===== config.mk =====
export PLATFORM = asap7
export DESIGN_NAME = text_console_writer
export DESIGN_NICKNAME = d
export VERILOG_FILES = /design/src/rtl/text_console_writer.sv
export SDC_FILE = /design/constraint.sdc
export NUM_CORES = 1
export LEC_CHECK = 0
export BUFFER_PORTS_ARGS = -buffer_cell BUFx2_ASAP7_75t_R
export CAP_MARGIN = 20
export CORE_ASPECT_RATIO = 1.4
export CORE_MARGIN = 0.5
export CORE_UTILIZATION = 30
export CORNER = TC
export DETAILED_ROUTE_END_ITERATION = 8
export SETUP_SLACK_MARGIN = 5.0
export SLEW_MARGIN = 20
export SYNTH_ARGS = -nofsm -noshare
export SYNTH_HDL_FRONTEND = slang
export SYNTH_SLANG_ARGS = --single-unit

===== constraint.sdc =====
# times in ps, capacitances in fF
create_clock -name clk -period 724 [get_ports clk]
set_input_delay 36.2 -clock clk [delete_from_list [all_inputs] [get_ports clk]]
set_output_delay 36.2 -clock clk [all_outputs]
set_load 3 [all_outputs]

===== src/rtl/text_console_writer.sv =====
// text_console_writer: byte-stream sequencer for the character RAM write port.
// Tracks the cursor, decodes control codes and runs blanking sweeps.
module text_console_writer #(
  parameter int         COLS  = 80,
  parameter int         ROWS  = 60,
  parameter int         AW    = 13,
  parameter logic [7:0] BLANK = 8'h20
) (
  input  logic          clk,
  input  logic          rstn,
  input  logic [7:0]    in_data,
  input  logic          in_valid,
  output logic          in_ready,
  input  logic          clear,
  output logic          busy,
  output logic [AW-1:0] waddr,
  output logic [7:0]    wdata,
  output logic          write_en,
  output logic [6:0]    cur_x,
  output logic [5:0]    cur_y
);

  localparam logic [1:0] FULLCLR = 2'd0;
  localparam logic [1:0] IDLE    = 2'd1;
  localparam logic [1:0] LINECLR = 2'd2;

  localparam logic [AW:0]   TOTAL    = (AW+1)'(COLS*ROWS);
  localparam logic [AW:0]   ONE      = (AW+1)'(1);
  localparam logic [6:0]    LAST_X   = 7'(COLS-1);
  localparam logic [5:0]    LAST_Y   = 6'(ROWS-1);
  localparam logic [6:0]    NCOLS    = 7'(COLS);
  localparam logic [AW-1:0] ROW_STEP = AW'(COLS);

  logic [1:0]    state;
  logic [AW:0]   sw_addr;
  logic [6:0]    sw_col;
  logic [AW-1:0] row_base;
  logic [AW-1:0] nxt_base;
  logic [AW-1:0] cur_addr;
  logic [AW-1:0] bs_addr;
  logic [AW-1:0] sw_waddr;
  logic [5:0]    nxt_y;
  logic          accept;
  logic          printable;

  assign in_ready  = (state == IDLE) && !clear;
  assign busy      = (state != IDLE);
  assign accept    = in_valid && in_ready;
  assign printable = (in_data >= 8'h20) && (in_data <= 8'h7E);

  // row_base tracks cur_y*COLS incrementally, so no multiplier is needed
  always_comb begin
    nxt_y    = (cur_y == LAST_Y) ? '0 : cur_y + 6'd1;
    nxt_base = (cur_y == LAST_Y) ? '0 : row_base + ROW_STEP;
    cur_addr = row_base + AW'(cur_x);
    bs_addr  = row_base + AW'(cur_x - 7'd1);
    sw_waddr = row_base + AW'(sw_col);
  end

  always_ff @(posedge clk or negedge rstn) begin
    if (!rstn) begin
      state    <= FULLCLR;
      sw_addr  <= '0;
      sw_col   <= '0;
      row_base <= '0;
      cur_x    <= '0;
      cur_y    <= '0;
      write_en <= 1'b0;
      waddr    <= '0;
      wdata    <= BLANK;
    end else begin
      write_en <= 1'b0;
      if (clear) begin
        state   <= FULLCLR;
        sw_addr <= '0;
      end else begin
        unique case (state)
          FULLCLR: begin
            if (sw_addr < TOTAL) begin
              write_en <= 1'b1;
              waddr    <= sw_addr[AW-1:0];
              wdata    <= BLANK;
              sw_addr  <= sw_addr + ONE;
            end else begin
              state    <= IDLE;
              cur_x    <= '0;
              cur_y    <= '0;
              row_base <= '0;
            end
          end
          LINECLR: begin
            if (sw_col < NCOLS) begin
              write_en <= 1'b1;
              waddr    <= sw_waddr;
              wdata    <= BLANK;
              sw_col   <= sw_col + 7'd1;
            end else begin
              state <= IDLE;
            end
          end
          IDLE: begin
            if (accept) begin
              unique case (1'b1)
                printable: begin
                  write_en <= 1'b1;
                  waddr    <= cur_addr;
                  wdata    <= in_data;
                  if (cur_x == LAST_X) begin
                    cur_x    <= '0;
                    cur_y    <= nxt_y;
                    row_base <= nxt_base;
                    sw_col   <= '0;
                    state    <= LINECLR;
                  end else begin
                    cur_x <= cur_x + 7'd1;
                  end
                end
                (in_data == 8'h0D): cur_x <= '0;
                // LF writes column 0 of the new row right away
                (in_data == 8'h0A): begin
                  cur_x    <= '0;
                  cur_y    <= nxt_y;
                  row_base <= nxt_base;
                  write_en <= 1'b1;
                  waddr    <= nxt_base;
                  wdata    <= BLANK;
                  sw_col   <= 7'd1;
                  state    <= LINECLR;
                end
                (in_data == 8'h08): begin
                  if (cur_x != '0) begin
                    cur_x    <= cur_x - 7'd1;
                    write_en <= 1'b1;
                    waddr    <= bs_addr;
                    wdata    <= BLANK;
                  end
                end
                (in_data == 8'h0C): begin
                  state   <= FULLCLR;
                  sw_addr <= '0;
                end
                default: ;
              endcase
            end
          end
          default: begin
            state   <= FULLCLR;
            sw_addr <= '0;
          end
        endcase
      end
    end
  end

endmodule


==> results of run 1 <==
[power groups by stage]
stage               combinational, W  clock [W]  sequential [W]
finish                      0.000365  0.0000822        0.000194
global route                0.000381  0.0000890        0.000198
CTS                         0.000366  0.0000849        0.000194
detailed placement          0.000365          0        0.000197
global placement            0.000364          0        0.000198
floorplan                   0.000350          0        0.000162
[routing by layer]
metal,GRT usage,share of wire,up-vias
M4,0.0158,0.050,52
M2,0.161,0.35,3949
M3,0.181,0.57,273
M5,0.0217,0.026,0
M7,0,0,-
M6,0,0,0
M1,-,-,2534
[synthesized netlist by cell type, types with 8 or more instances]
master                   number
DFFASRHQNx1_ASAP7_75t_R      71
AND2x2_ASAP7_75t_R           34
INVx1_ASAP7_75t_R            73
OR4x1_ASAP7_75t_R            18
BUFx2_ASAP7_75t_R            46
AND4x1_ASAP7_75t_R           10
NOR2x1_ASAP7_75t_R           26
OA211x2_ASAP7_75t_R          19
AO221x1_ASAP7_75t_R           8
AO32x1_ASAP7_75t_R           15
MAJx2_ASAP7_75t_R             9
AND3x1_ASAP7_75t_R           33
XNOR2x2_ASAP7_75t_R          32
OR3x1_ASAP7_75t_R            34
OR2x2_ASAP7_75t_R            18
NAND2x1_ASAP7_75t_R          26
AOI21x1_ASAP7_75t_R          17
OAI21x1_ASAP7_75t_R          27
AO21x1_ASAP7_75t_R           59
OA21x2_ASAP7_75t_R           39
[state kept, by name (all words and copies together), names as in the netlist]
name      count
waddr        13
cur_y         6
wdata         8
cur_x         7
sw_addr      14
state         2
sw_col        7
row_base     13
write_en      1
[how the worst max path moves through the flow]
stage	startpoint	endpoint	slack, ps	cells after the start
global placement	sw_col[0]	waddr[12]	110	17
global route	sw_col[0]	waddr[12]	79	18
CTS	sw_col[0]	waddr[12]	103	17
detailed placement	sw_col[0]	waddr[12]	106	17
floorplan	row_base[0]	waddr[12]	113	19
finish	sw_col[0]	waddr[12]	102	17
[area by class of cell]
cell class | instances | area, µm²
Inverter | 74 | 3.25
Fill cell | 1477 | 196
Tap cell | 150 | 4.37
Multi-Input combinational cell | 493 | 54.6
Tie cell | 71 | 3.11
Timing Repair Buffer | 62 | 4.64
Clock inverter | 2 | 0.160
Clock buffer | 13 | 1.55
Sequential cell | 71 | 26.9
[cells by family (layout without fill, tap and decap cells)]
logic type      Yosys count  after routing  synth area share
flops                    71             71             0.300
buf+inv                 133            151            0.0908
simple gates            222            222             0.233
fa+ha+maj                13             13            0.0223
other cells               1             71          0.000487
xor+xnor                 45             45            0.0814
compound gates          213            213             0.273
[per-stage QoR]
| step | cell area (µm²) | instances | setup slack, ps | hold WS [ps] |
|---|---|---|---|---|
| 2_1_floorplan | 92.8 | 768 | 113 | 9.53 |
| 3_3_place_gp | 96.5 | 915 | 110 | 58.6 |
| 3_5_place_dp | 96.5 | 915 | 106 | 58.5 |
| 4_1_cts | 98.5 | 934 | 103 | 0.184 |
| 5_1_grt | 98.6 | 936 | 79.4 | 0.630 |
| 6_report | 98.6 | 936 | 102 | 6.05 |
[worst reg2reg max path, stage delays in order, from the launching register on]
cell and delay, ps:
DFFASRHQNx1_ASAP7_75t_R 95, OR2x2_ASAP7_75t_R 44, FAx1_ASAP7_75t_R 23, INVx1_ASAP7_75t_R 26, MAJx2_ASAP7_75t_R 33, MAJx2_ASAP7_75t_R 31
MAJx2_ASAP7_75t_R 30, MAJx2_ASAP7_75t_R 30, FAx1_ASAP7_75t_R 30, INVx1_ASAP7_75t_R 22, OR3x1_ASAP7_75t_R 43, OR3x1_ASAP7_75t_R 39
OR2x2_ASAP7_75t_R 27, XNOR2x2_ASAP7_75t_R 26, OA21x2_ASAP7_75t_R 23, OA211x2_ASAP7_75t_R 38, AO22x1_ASAP7_75t_R 31, NOR3x1_ASAP7_75t_R 15
[timing repair]
| action | CTS | global route |
|---|---|---|
| hold buffers | 4 | 2 |
| endpoints found under the setup margin | 0 | 0 |
| endpoints found under the hold margin | 30 | 2 |
==> metrics.cfg, run 1 <==
[final_layout]
layout-drive-gt1-share = 0.332
fin_util = 0.335
syn_to_final_growth_pct = 9.90
mostFrequentLayoutCells = 73 x INVx1_ASAP7_75t_R, 71 x DFFASRHQNx1_ASAP7_75t_R, 71 x TIEHIx1_ASAP7_75t_R
finish.net_count = 798
most_frequent_standard_cell_in_the_layout_excluding_fill_and_tap_cells = INVx1_ASAP7_75t_R
ant_diodes = 0

[critical_path]
timing.critical_path.to_type = flop
critPathBufInv = 2
start_kind = flop
reg2reg_depth = 17
path_cells = OR2x2 > FAx1 > INVx1 > MAJx2 > MAJx2 > MAJx2 > MAJx2 > FAx1 > INVx1 > OR3x1 > OR3x1 > OR2x2 > XNOR2x2 > OA21x2 > OA211x2 > AO22x1 > NOR3x1
cpPeakStageDelay_ps = 95
timing.critical_path.required_ps = 773
critPathMostFrequentCell = MAJx2_ASAP7_75t_R
cp_max_delay_cell = DFFASRHQNx1_ASAP7_75t_R
worstPathArrival_ps = 672
crit-reg2reg-launch = sw_col[0]
critPathTopFamily = adder cells
reg2reg_setup_slack_ps = 102
crit_path_max_fanout = 10
timing_worst_setup_path_type = reg2reg
crit-reg2reg-capture = waddr[12]

[floorplanning]
floorplan.initialDensity = 0.305
fp.dieArea_um2 = 335
die_height_um = 21.5
floorplan.core_area_um2 = 294
std_cell_rows = 75
top_level_ports = 49
die_width_um = 15.6

[power]
power_w = 0.000641
power.share.combinational = 0.569
power.net_switching_w = 0.000284
ir_worst_vdd_mv = 1.54
power-per-cell-area_mw_per_mm2 = 6500
clkPwrFrac = 0.128
power.share.sequential = 0.303
power.static_leakage_nw = 72.8
power_switching_share = 0.443
intPower_w = 0.000357

[cts]
clock_transition_at_the_registers_of_the_reported_paths_ps = 23
cts_resized = 0
tritoncts_num_sinks = 71
cts_max_path_buffers = 2
cts_root_buffer = BUFx4_ASAP7_75t_R
number_of_post_cts_setup_repair_buffers = 0
htree_num_levels = 3
clock_insertion_delay_at_the_later_pin_of_the_skew_report_ps = 67
numCtsBuffers = 9
tritoncts = done

[synthesis]
mappedNetlistArea_um2 = 89.7
post_synth.cell_area_avg_um2 = 0.129
synth-async-reset-ratio = 1.00
synth_top_cell_by_area = DFFASRHQNx1_ASAP7_75t_R
fraction_of_synthesized_cell_area_taken_by_the_top_area_cell_type = 0.300
synthFlopType = DFFASRHQNx1_ASAP7_75t_R
number_of_warning_messages_in_the_yosys_log = 1
post_synthesis_sequential_area_ratio = 0.300
synth_seq_cells = 71
synth.top_cells.by_area = DFFASRHQNx1_ASAP7_75t_R 30%, AO21x1_ASAP7_75t_R 5.8%, XNOR2x2_ASAP7_75t_R 5.7%
synthesis.instances = 698
synth_cell_type_count = 50

[global_route]
grt.total_usage = 0.0789
maximum_number_of_pins_on_one_net_before_global_route_repair = 43
grt_pass1_wl_um = 3280
first_global_vias = 6154
grt_overflow = 0

[detailed_routing]
wl_um = 2150
vias_per_cell = 7.27
m4WireLength_um = 108
route.antenna.remaining_nets = 0
m3_wire_length_um = 1220
num_vias = 6808
drt-initial-drc-count = 156
wl_per_cell_um = 2.29
drt-pass1-iter-count = 3
detail_route.drc_violations = 0
route.layer.m2.wl_um = 758

[timing]
timing_worst_slew_pin_value_ps = 152
worst_clock_skew_ps = 4.33
finalWorstPathRequiredPeriod_ps = 622
grt_setup_unrepaired = false
timing.fmax_ghz = 1.61
setup-tns-final_ps = 0
max-slew-margin-rel = 0.524
finalHoldViolCount = 0
timing.final.max_slew_violations = 0
setup_viol = 0
final.period_utilization = 0.860

[hold_path]
hp-class = in2reg
min_delay_path_depth = 3
hold_path_startpoint = in_data[1]
whs_endpoint = wdata[1]

[placed_design]
detailed_place_hpwl_um = 1580
placer_congestion_estimate = 0.554
port-buffer-count = 48

[run]
maxCapViolCount = 0

[outcome]
run_status = finished clean

Note: power is estimated with default switching activity, not from simulation.
==> run 2: changes to the inputs <==
--- a/config.mk
+++ b/config.mk
@@ -5,6 +5,7 @@
 export SDC_FILE = /design/constraint.sdc
 export NUM_CORES = 1
 export LEC_CHECK = 0
+export ABC_AREA = 1
 export BUFFER_PORTS_ARGS = -buffer_cell BUFx2_ASAP7_75t_R
 export CAP_MARGIN = 20
 export CORE_ASPECT_RATIO = 1.4
==> metrics.cfg, run 2 <==
[cts]
tritoncts = done
number_of_post_cts_setup_repair_buffers = 0
cts-hold-fix-buffers = 0
clock_insertion_delay_at_the_later_pin_of_the_skew_report_ps = 66
cts_max_path_buffers = 2
cts_root_buffer = BUFx4_ASAP7_75t_R
cts_resized = 0
numCtsBuffers = 9
htree_num_levels = 3
clock_transition_at_the_registers_of_the_reported_paths_ps = 25
tritoncts_num_sinks = 71

[detailed_routing]
num_vias = 6235
detail_route.drc_violations = 0
vias_per_cell = 6.48
wl_um = 1960
m3_wire_length_um = 1100
drt-initial-drc-count = 71
top_signal_layer_used = M5
wl_per_cell_um = 2.04
route.antenna.remaining_nets = 0
route.layer.m2.wl_um = 721
m4WireLength_um = 86
drt-pass1-iter-count = 3

[timing]
finalHoldViolCount = 0
timing_worst_slew_pin_value_ps = 202
timing.fmax_ghz = 2.08
finalWorstPathRequiredPeriod_ps = 481
final.period_utilization = 0.664
setup-tns-final_ps = 0
grt_setup_unrepaired = false
setup_viol = 0
max-slew-margin-rel = 0.367
timing.final.max_slew_violations = 0
worst_clock_skew_ps = 4.49

[final_layout]
fin_util = 0.340
mostFrequentLayoutCells = 133 x INVx1_ASAP7_75t_R, 71 x DFFASRHQNx1_ASAP7_75t_R, 71 x TIEHIx1_ASAP7_75t_R
largest_registers = sw_addr (14), row_base (13), waddr (13)
largest_register_ffs = 14
syn_to_final_growth_pct = 12.3
largest_register_by_flop_count = sw_addr
final.fill_count = 1445
ant_diodes = 0
most_frequent_standard_cell_in_the_layout_excluding_fill_and_tap_cells = INVx1_ASAP7_75t_R
final_area_um2 = 97.1
layout-drive-gt1-share = 0.241
finish.net_count = 825

[synthesis]
synthesis.instances = 704
synth-async-reset-ratio = 1.00
synth.top_cells.by_area = DFFASRHQNx1_ASAP7_75t_R 31%, INVx1_ASAP7_75t_R 6.7%, NOR2x1_ASAP7_75t_R 5.8%
mappedNetlistArea_um2 = 86.5
synth_cell_type_count = 42
number_of_warning_messages_in_the_yosys_log = 1
synthMostInstantiatedCell = INVx1_ASAP7_75t_R
ys_top_cells_by_count = 133 x INVx1_ASAP7_75t_R, 71 x DFFASRHQNx1_ASAP7_75t_R, 57 x NOR2x1_ASAP7_75t_R
synth_top_cell_by_area = DFFASRHQNx1_ASAP7_75t_R
post_synth.cell_area_avg_um2 = 0.123
synth_seq_cells = 71
post_synthesis_sequential_area_ratio = 0.311
synthFlopType = DFFASRHQNx1_ASAP7_75t_R
fraction_of_synthesized_cell_area_taken_by_the_top_area_cell_type = 0.311

[power]
power.net_switching_w = 0.000321
power.share.sequential = 0.273
power-per-cell-area_mw_per_mm2 = 6690
power.share.combinational = 0.590
clkPwrFrac = 0.137
ir_worst_vdd_mv = 1.51
intPower_w = 0.000328
power.static_leakage_nw = 69.4
power_switching_share = 0.495

[floorplanning]
die_width_um = 15.4
std_cell_rows = 74
floorplan.core_area_um2 = 286
die_height_um = 21.1
top_level_ports = 49
fp.dieArea_um2 = 324
floorplan.initialDensity = 0.303

[critical_path]
worstPathArrival_ps = 542
cp_max_delay_cell = DFFASRHQNx1_ASAP7_75t_R
timing_worst_setup_path_type = reg2reg
timing.critical_path.to_type = flop
crit_path_max_fanout = 4
start_kind = flop
timing.critical_path.required_ps = 785
cpPeakStageDelay_ps = 70
path_cells = INVx1 > NAND2x1 > FAx1 > OA21x2 > OAI21x1 > NOR2x1 > OAI22x1 > FAx1 > INVx1 > NOR2x1 > AND3x1 > AND3x1 > XOR2x2 > AO22x1 > AOI211x1 > AOI21x1

[global_route]
grt_overflow = 0
grt.total_usage = 0.0762
grt_pass1_wl_um = 3040
first_global_vias = 5807
maximum_number_of_pins_on_one_net_before_global_route_repair = 44

[placed_design]
detailed_place_hpwl_um = 1550
detailed_place.area_um2 = 95.2
placer_congestion_estimate = 0.543
port-buffer-count = 48

[hold_path]
hp-class = in2reg

[run]
maxCapViolCount = 0

[outcome]
run_status = finished clean

[run 2: metrics by stage]
stage | total power (W) | hold WS, ps | setup slack [ps] | instances
final | 0.000649 | 6.55 | 243 | 962
after global routing | 0.000676 | 2.21 | 218 | 962
after CTS | 0.000653 | 3.80 | 244 | 962
after detailed placement | 0.000565 | 59.5 | 248 | 946
after global placement | 0.000564 | 59.0 | 252 | 946
after floorplan | 0.000507 | 9.53 | 277 | 774
[run 2: power groups by stage]
stage	sequential, W	combinational (W)	clock (W)
detailed placement	0.000181	0.000383	0
global route	0.000181	0.000401	0.0000939
CTS	0.000178	0.000384	0.0000905
finish	0.000178	0.000383	0.0000889
floorplan	0.000163	0.000344	0
global placement	0.000181	0.000383	0
[run 2: critical path, delay by kind of cell (launching register included)]
family	cells	cell delay, ps
simple gates	5	135
compound gates	6	124
flops	1	70
fa+ha+maj	2	61
buf+inv	2	55
xor+xnor	1	29
[run 2: routing by layer]
layer,vias to the layer above,GRT usage
M5,0,0.0209
M7,-,0
M3,233,0.172
M1,2403,-
M6,0,0
M2,3552,0.161
M4,47,0.0132
[run 2: area by class of cell]
type | count | area (µm²) | share of cell area
clock inverters | 3 | 0.277 | 0.00285
well taps | 148 | 4.32 | 0.0444
inverters | 141 | 6.33 | 0.0652
tie cells | 71 | 3.11 | 0.0320
repair buffers | 50 | 3.67 | 0.0378
multi-input cells | 465 | 50.8 | 0.524
flip-flops and latches | 71 | 26.9 | 0.277
clock buffers | 13 | 1.65 | 0.0170
[run 2: final timing paths]
check / end / depth (start not counted) / from / slack, ps
hold / removal: wdata[6] / 3 / in_data[6] / 7
setup reg to reg: waddr[12] / 16 / row_base[0] / 243
max in group asynchronous: wdata[5] / 2 / rstn / 558
setup / recovery: waddr[12] / 16 / row_base[0] / 243
min in group asynchronous: cur_y[5] / 1 / rstn / 9
hold reg to reg: sw_addr[11] / 1 / sw_addr[11] / 59
[run 2: cells by family (layout without fill, tap and decap cells)]
group | count (synthesis) | in the layout | synth area share
buffers and inverters | 167 | 207 | 0.101
adder cells (fa/ha/maj) | 4 | 4 | 0.00944
flip-flops | 71 | 71 | 0.311
XOR/XNOR | 30 | 30 | 0.0561
AND/OR/NAND/NOR | 228 | 228 | 0.256
AO/OA/AOI/OAI | 203 | 203 | 0.266
other | 1 | 71 | 0.000506
==> run 3: changes to the inputs <==
==> constraint.sdc (replaced) <==
# times in ps, capacitances in fF
create_clock -name clk -period 400 [get_ports clk]
set_input_delay 20 -clock clk [delete_from_list [all_inputs] [get_ports clk]]
set_output_delay 20 -clock clk [all_outputs]
set_load 3 [all_outputs]
==> metrics.cfg, run 3 (synthesis results as in run 2) <==
[critical_path]
path_cells = INVx2 > NAND2x2 > FAx1 > OA21x2 > OAI21x1 > NOR2x1 > OAI22x1 > FAx1 > INVx1 > NOR2x1 > AND3x4 > AND3x1 > XOR2x2 > AO22x2 > AOI211x1 > AOI21x1
reg2reg_depth = 16
critPathTopFamily = compound AO/OA/AOI/OAI gates
timing.critical_path.to_type = flop
timing.critical_path.required_ps = 448
crit_path_max_fanout = 3
crit-reg2reg-launch = sw_col[0]
reg2reg_setup_slack_ps = -17
cp_max_delay_cell = DFFASRHQNx1_ASAP7_75t_R
crit-reg2reg-capture = waddr[12]
worstPathArrival_ps = 465
start_kind = flop
critPathBufInv = 2
cpPeakStageDelay_ps = 68
timing_worst_setup_path_type = reg2reg

[timing]
setup_viol = 3
finalHoldViolCount = 0
final.period_utilization = 1.04
timing_worst_slew_pin_value_ps = 99.2
worst_clock_skew_ps = 4.49
max-slew-margin-rel = 0.690
timing.fmax_ghz = 2.40
postLayoutSetupSlackWorst_ps = -17.1
finalWorstPathRequiredPeriod_ps = 417
grt_setup_unrepaired = true
timing.final.max_slew_violations = 0

[placed_design]
detailed_place.area_um2 = 99.6
port-buffer-count = 48
detailed_place_hpwl_um = 1600
placer_congestion_estimate = 0.562

[cts]
tritoncts_num_sinks = 71
cts_max_path_buffers = 2
cts_root_buffer = BUFx4_ASAP7_75t_R
htree_num_levels = 3
numCtsBuffers = 9
clock_transition_at_the_registers_of_the_reported_paths_ps = 24
tritoncts = done
clock_insertion_delay_at_the_later_pin_of_the_skew_report_ps = 65

[hold_path]
min_delay_path_depth = 4
hp-class = in2reg
hold_path_startpoint = in_data[4]
whs_endpoint = wdata[4]

[global_route]
first_global_vias = 6044
maximum_number_of_pins_on_one_net_before_global_route_repair = 32
grt_pass1_wl_um = 3110
grt_overflow = 0
grt.total_usage = 0.0771

[detailed_routing]
wl_per_cell_um = 1.93
wl_um = 1980
m4WireLength_um = 105
num_vias = 6417
route.antenna.remaining_nets = 0
drt-initial-drc-count = 89
m3_wire_length_um = 1140
vias_per_cell = 6.27
detail_route.drc_violations = 0
route.layer.m2.wl_um = 699
drt-pass1-iter-count = 3

[run]
maxCapViolCount = 0

[floorplanning]
die_width_um = 15.4
top_level_ports = 49
std_cell_rows = 74
floorplan.core_area_um2 = 286
die_height_um = 21.1
fp.dieArea_um2 = 324
floorplan.initialDensity = 0.303

[final_layout]
fin_util = 0.359
final.fill_count = 1433
layout-drive-gt1-share = 0.304
largest_register_by_flop_count = sw_addr
largest_registers = sw_addr (14), row_base (13), waddr (13)
most_frequent_standard_cell_in_the_layout_excluding_fill_and_tap_cells = INVx1_ASAP7_75t_R
finish.net_count = 888
final_area_um2 = 103
mostFrequentLayoutCells = 128 x INVx1_ASAP7_75t_R, 71 x DFFASRHQNx1_ASAP7_75t_R, 71 x TIEHIx1_ASAP7_75t_R
largest_register_ffs = 14
syn_to_final_growth_pct = 18.8
ant_diodes = 0

[power]
power.static_leakage_nw = 79.1
power-per-cell-area_mw_per_mm2 = 12100
ir_worst_vdd_mv = 2.80

[outcome]
violations = negative setup slack
run_status = finished, violations left

[run 3: cell types whose count changed in the layout (fill, tap and decap cells not counted), sizes merged]
cell	change
BUF	+64
INV	-2
[run 3: area by class of cell]
type / count / area [µm²] / share of cell area
clock buffer: 14 / 1.75 / 0.0170
tap: 148 / 4.32 / 0.0420
timing repair buffer: 113 / 9.14 / 0.0890
multi-input combinational: 465 / 51.0 / 0.497
tie: 71 / 3.11 / 0.0302
clock inverter: 1 / 0.102 / 0.000993
sequential: 71 / 26.9 / 0.262
inverter: 141 / 6.40 / 0.0623
[run 3: per-stage QoR]
step / power, W / setup WS, ps / instances / setup TNS (ps) / hold WS [ps]
after floorplan: 0.000920 / -35.9 / 774 / -56.1 / -6.67
final: 0.00124 / -17.1 / 1024 / -35.7 / 8.06
after global placement: 0.00108 / -16.3 / 992 / -28.7 / 35.8
after CTS: 0.00124 / -17.1 / 1019 / -34.4 / 5.04
after detailed placement: 0.00108 / -19.7 / 992 / -42.3 / 35.9
after global routing: 0.00129 / -33.7 / 1024 / -102 / 5.48
[run 3: report_power, final]
group | internal [W] | switching, W
registers | 0.000246 | 0.0000538
logic | 0.000320 | 0.000461
clock network | 0.0000818 | 0.0000762
[run 3: how the worst max path moves through the flow]
stage | startpoint | to | slack, ps | cells past startpoint
global route | sw_col[0] | waddr[12] | -34 | 16
CTS | sw_col[0] | waddr[12] | -17 | 16
floorplan | sw_col[0] | waddr[12] | -36 | 16
finish | sw_col[0] | waddr[12] | -17 | 16
global placement | row_base[0] | waddr[12] | -16 | 16
detailed placement | row_base[0] | waddr[12] | -20 | 16
[run 3: layer usage]
layer  track usage  share of wire
M7               0              0
M6               0              0
M4          0.0122          0.053
M2           0.163           0.35
M5          0.0183          0.020
M3           0.176           0.57
[run 3: what timing repair did]
action	4_1_cts	5_1_grt
pin swaps	7	11
gates resized for setup	0	2
hold buffers	11	0
setup buffers	1	5
hold endpoints to repair	20	0
endpoints found under the setup margin	4	7
[run 3: tightest hold or removal path, cell delays in order]
cell and delay [ps]:
BUFx2_ASAP7_75t_R 15, BUFx2_ASAP7_75t_R 21, AND3x1_ASAP7_75t_R 16, AO21x1_ASAP7_75t_R 17
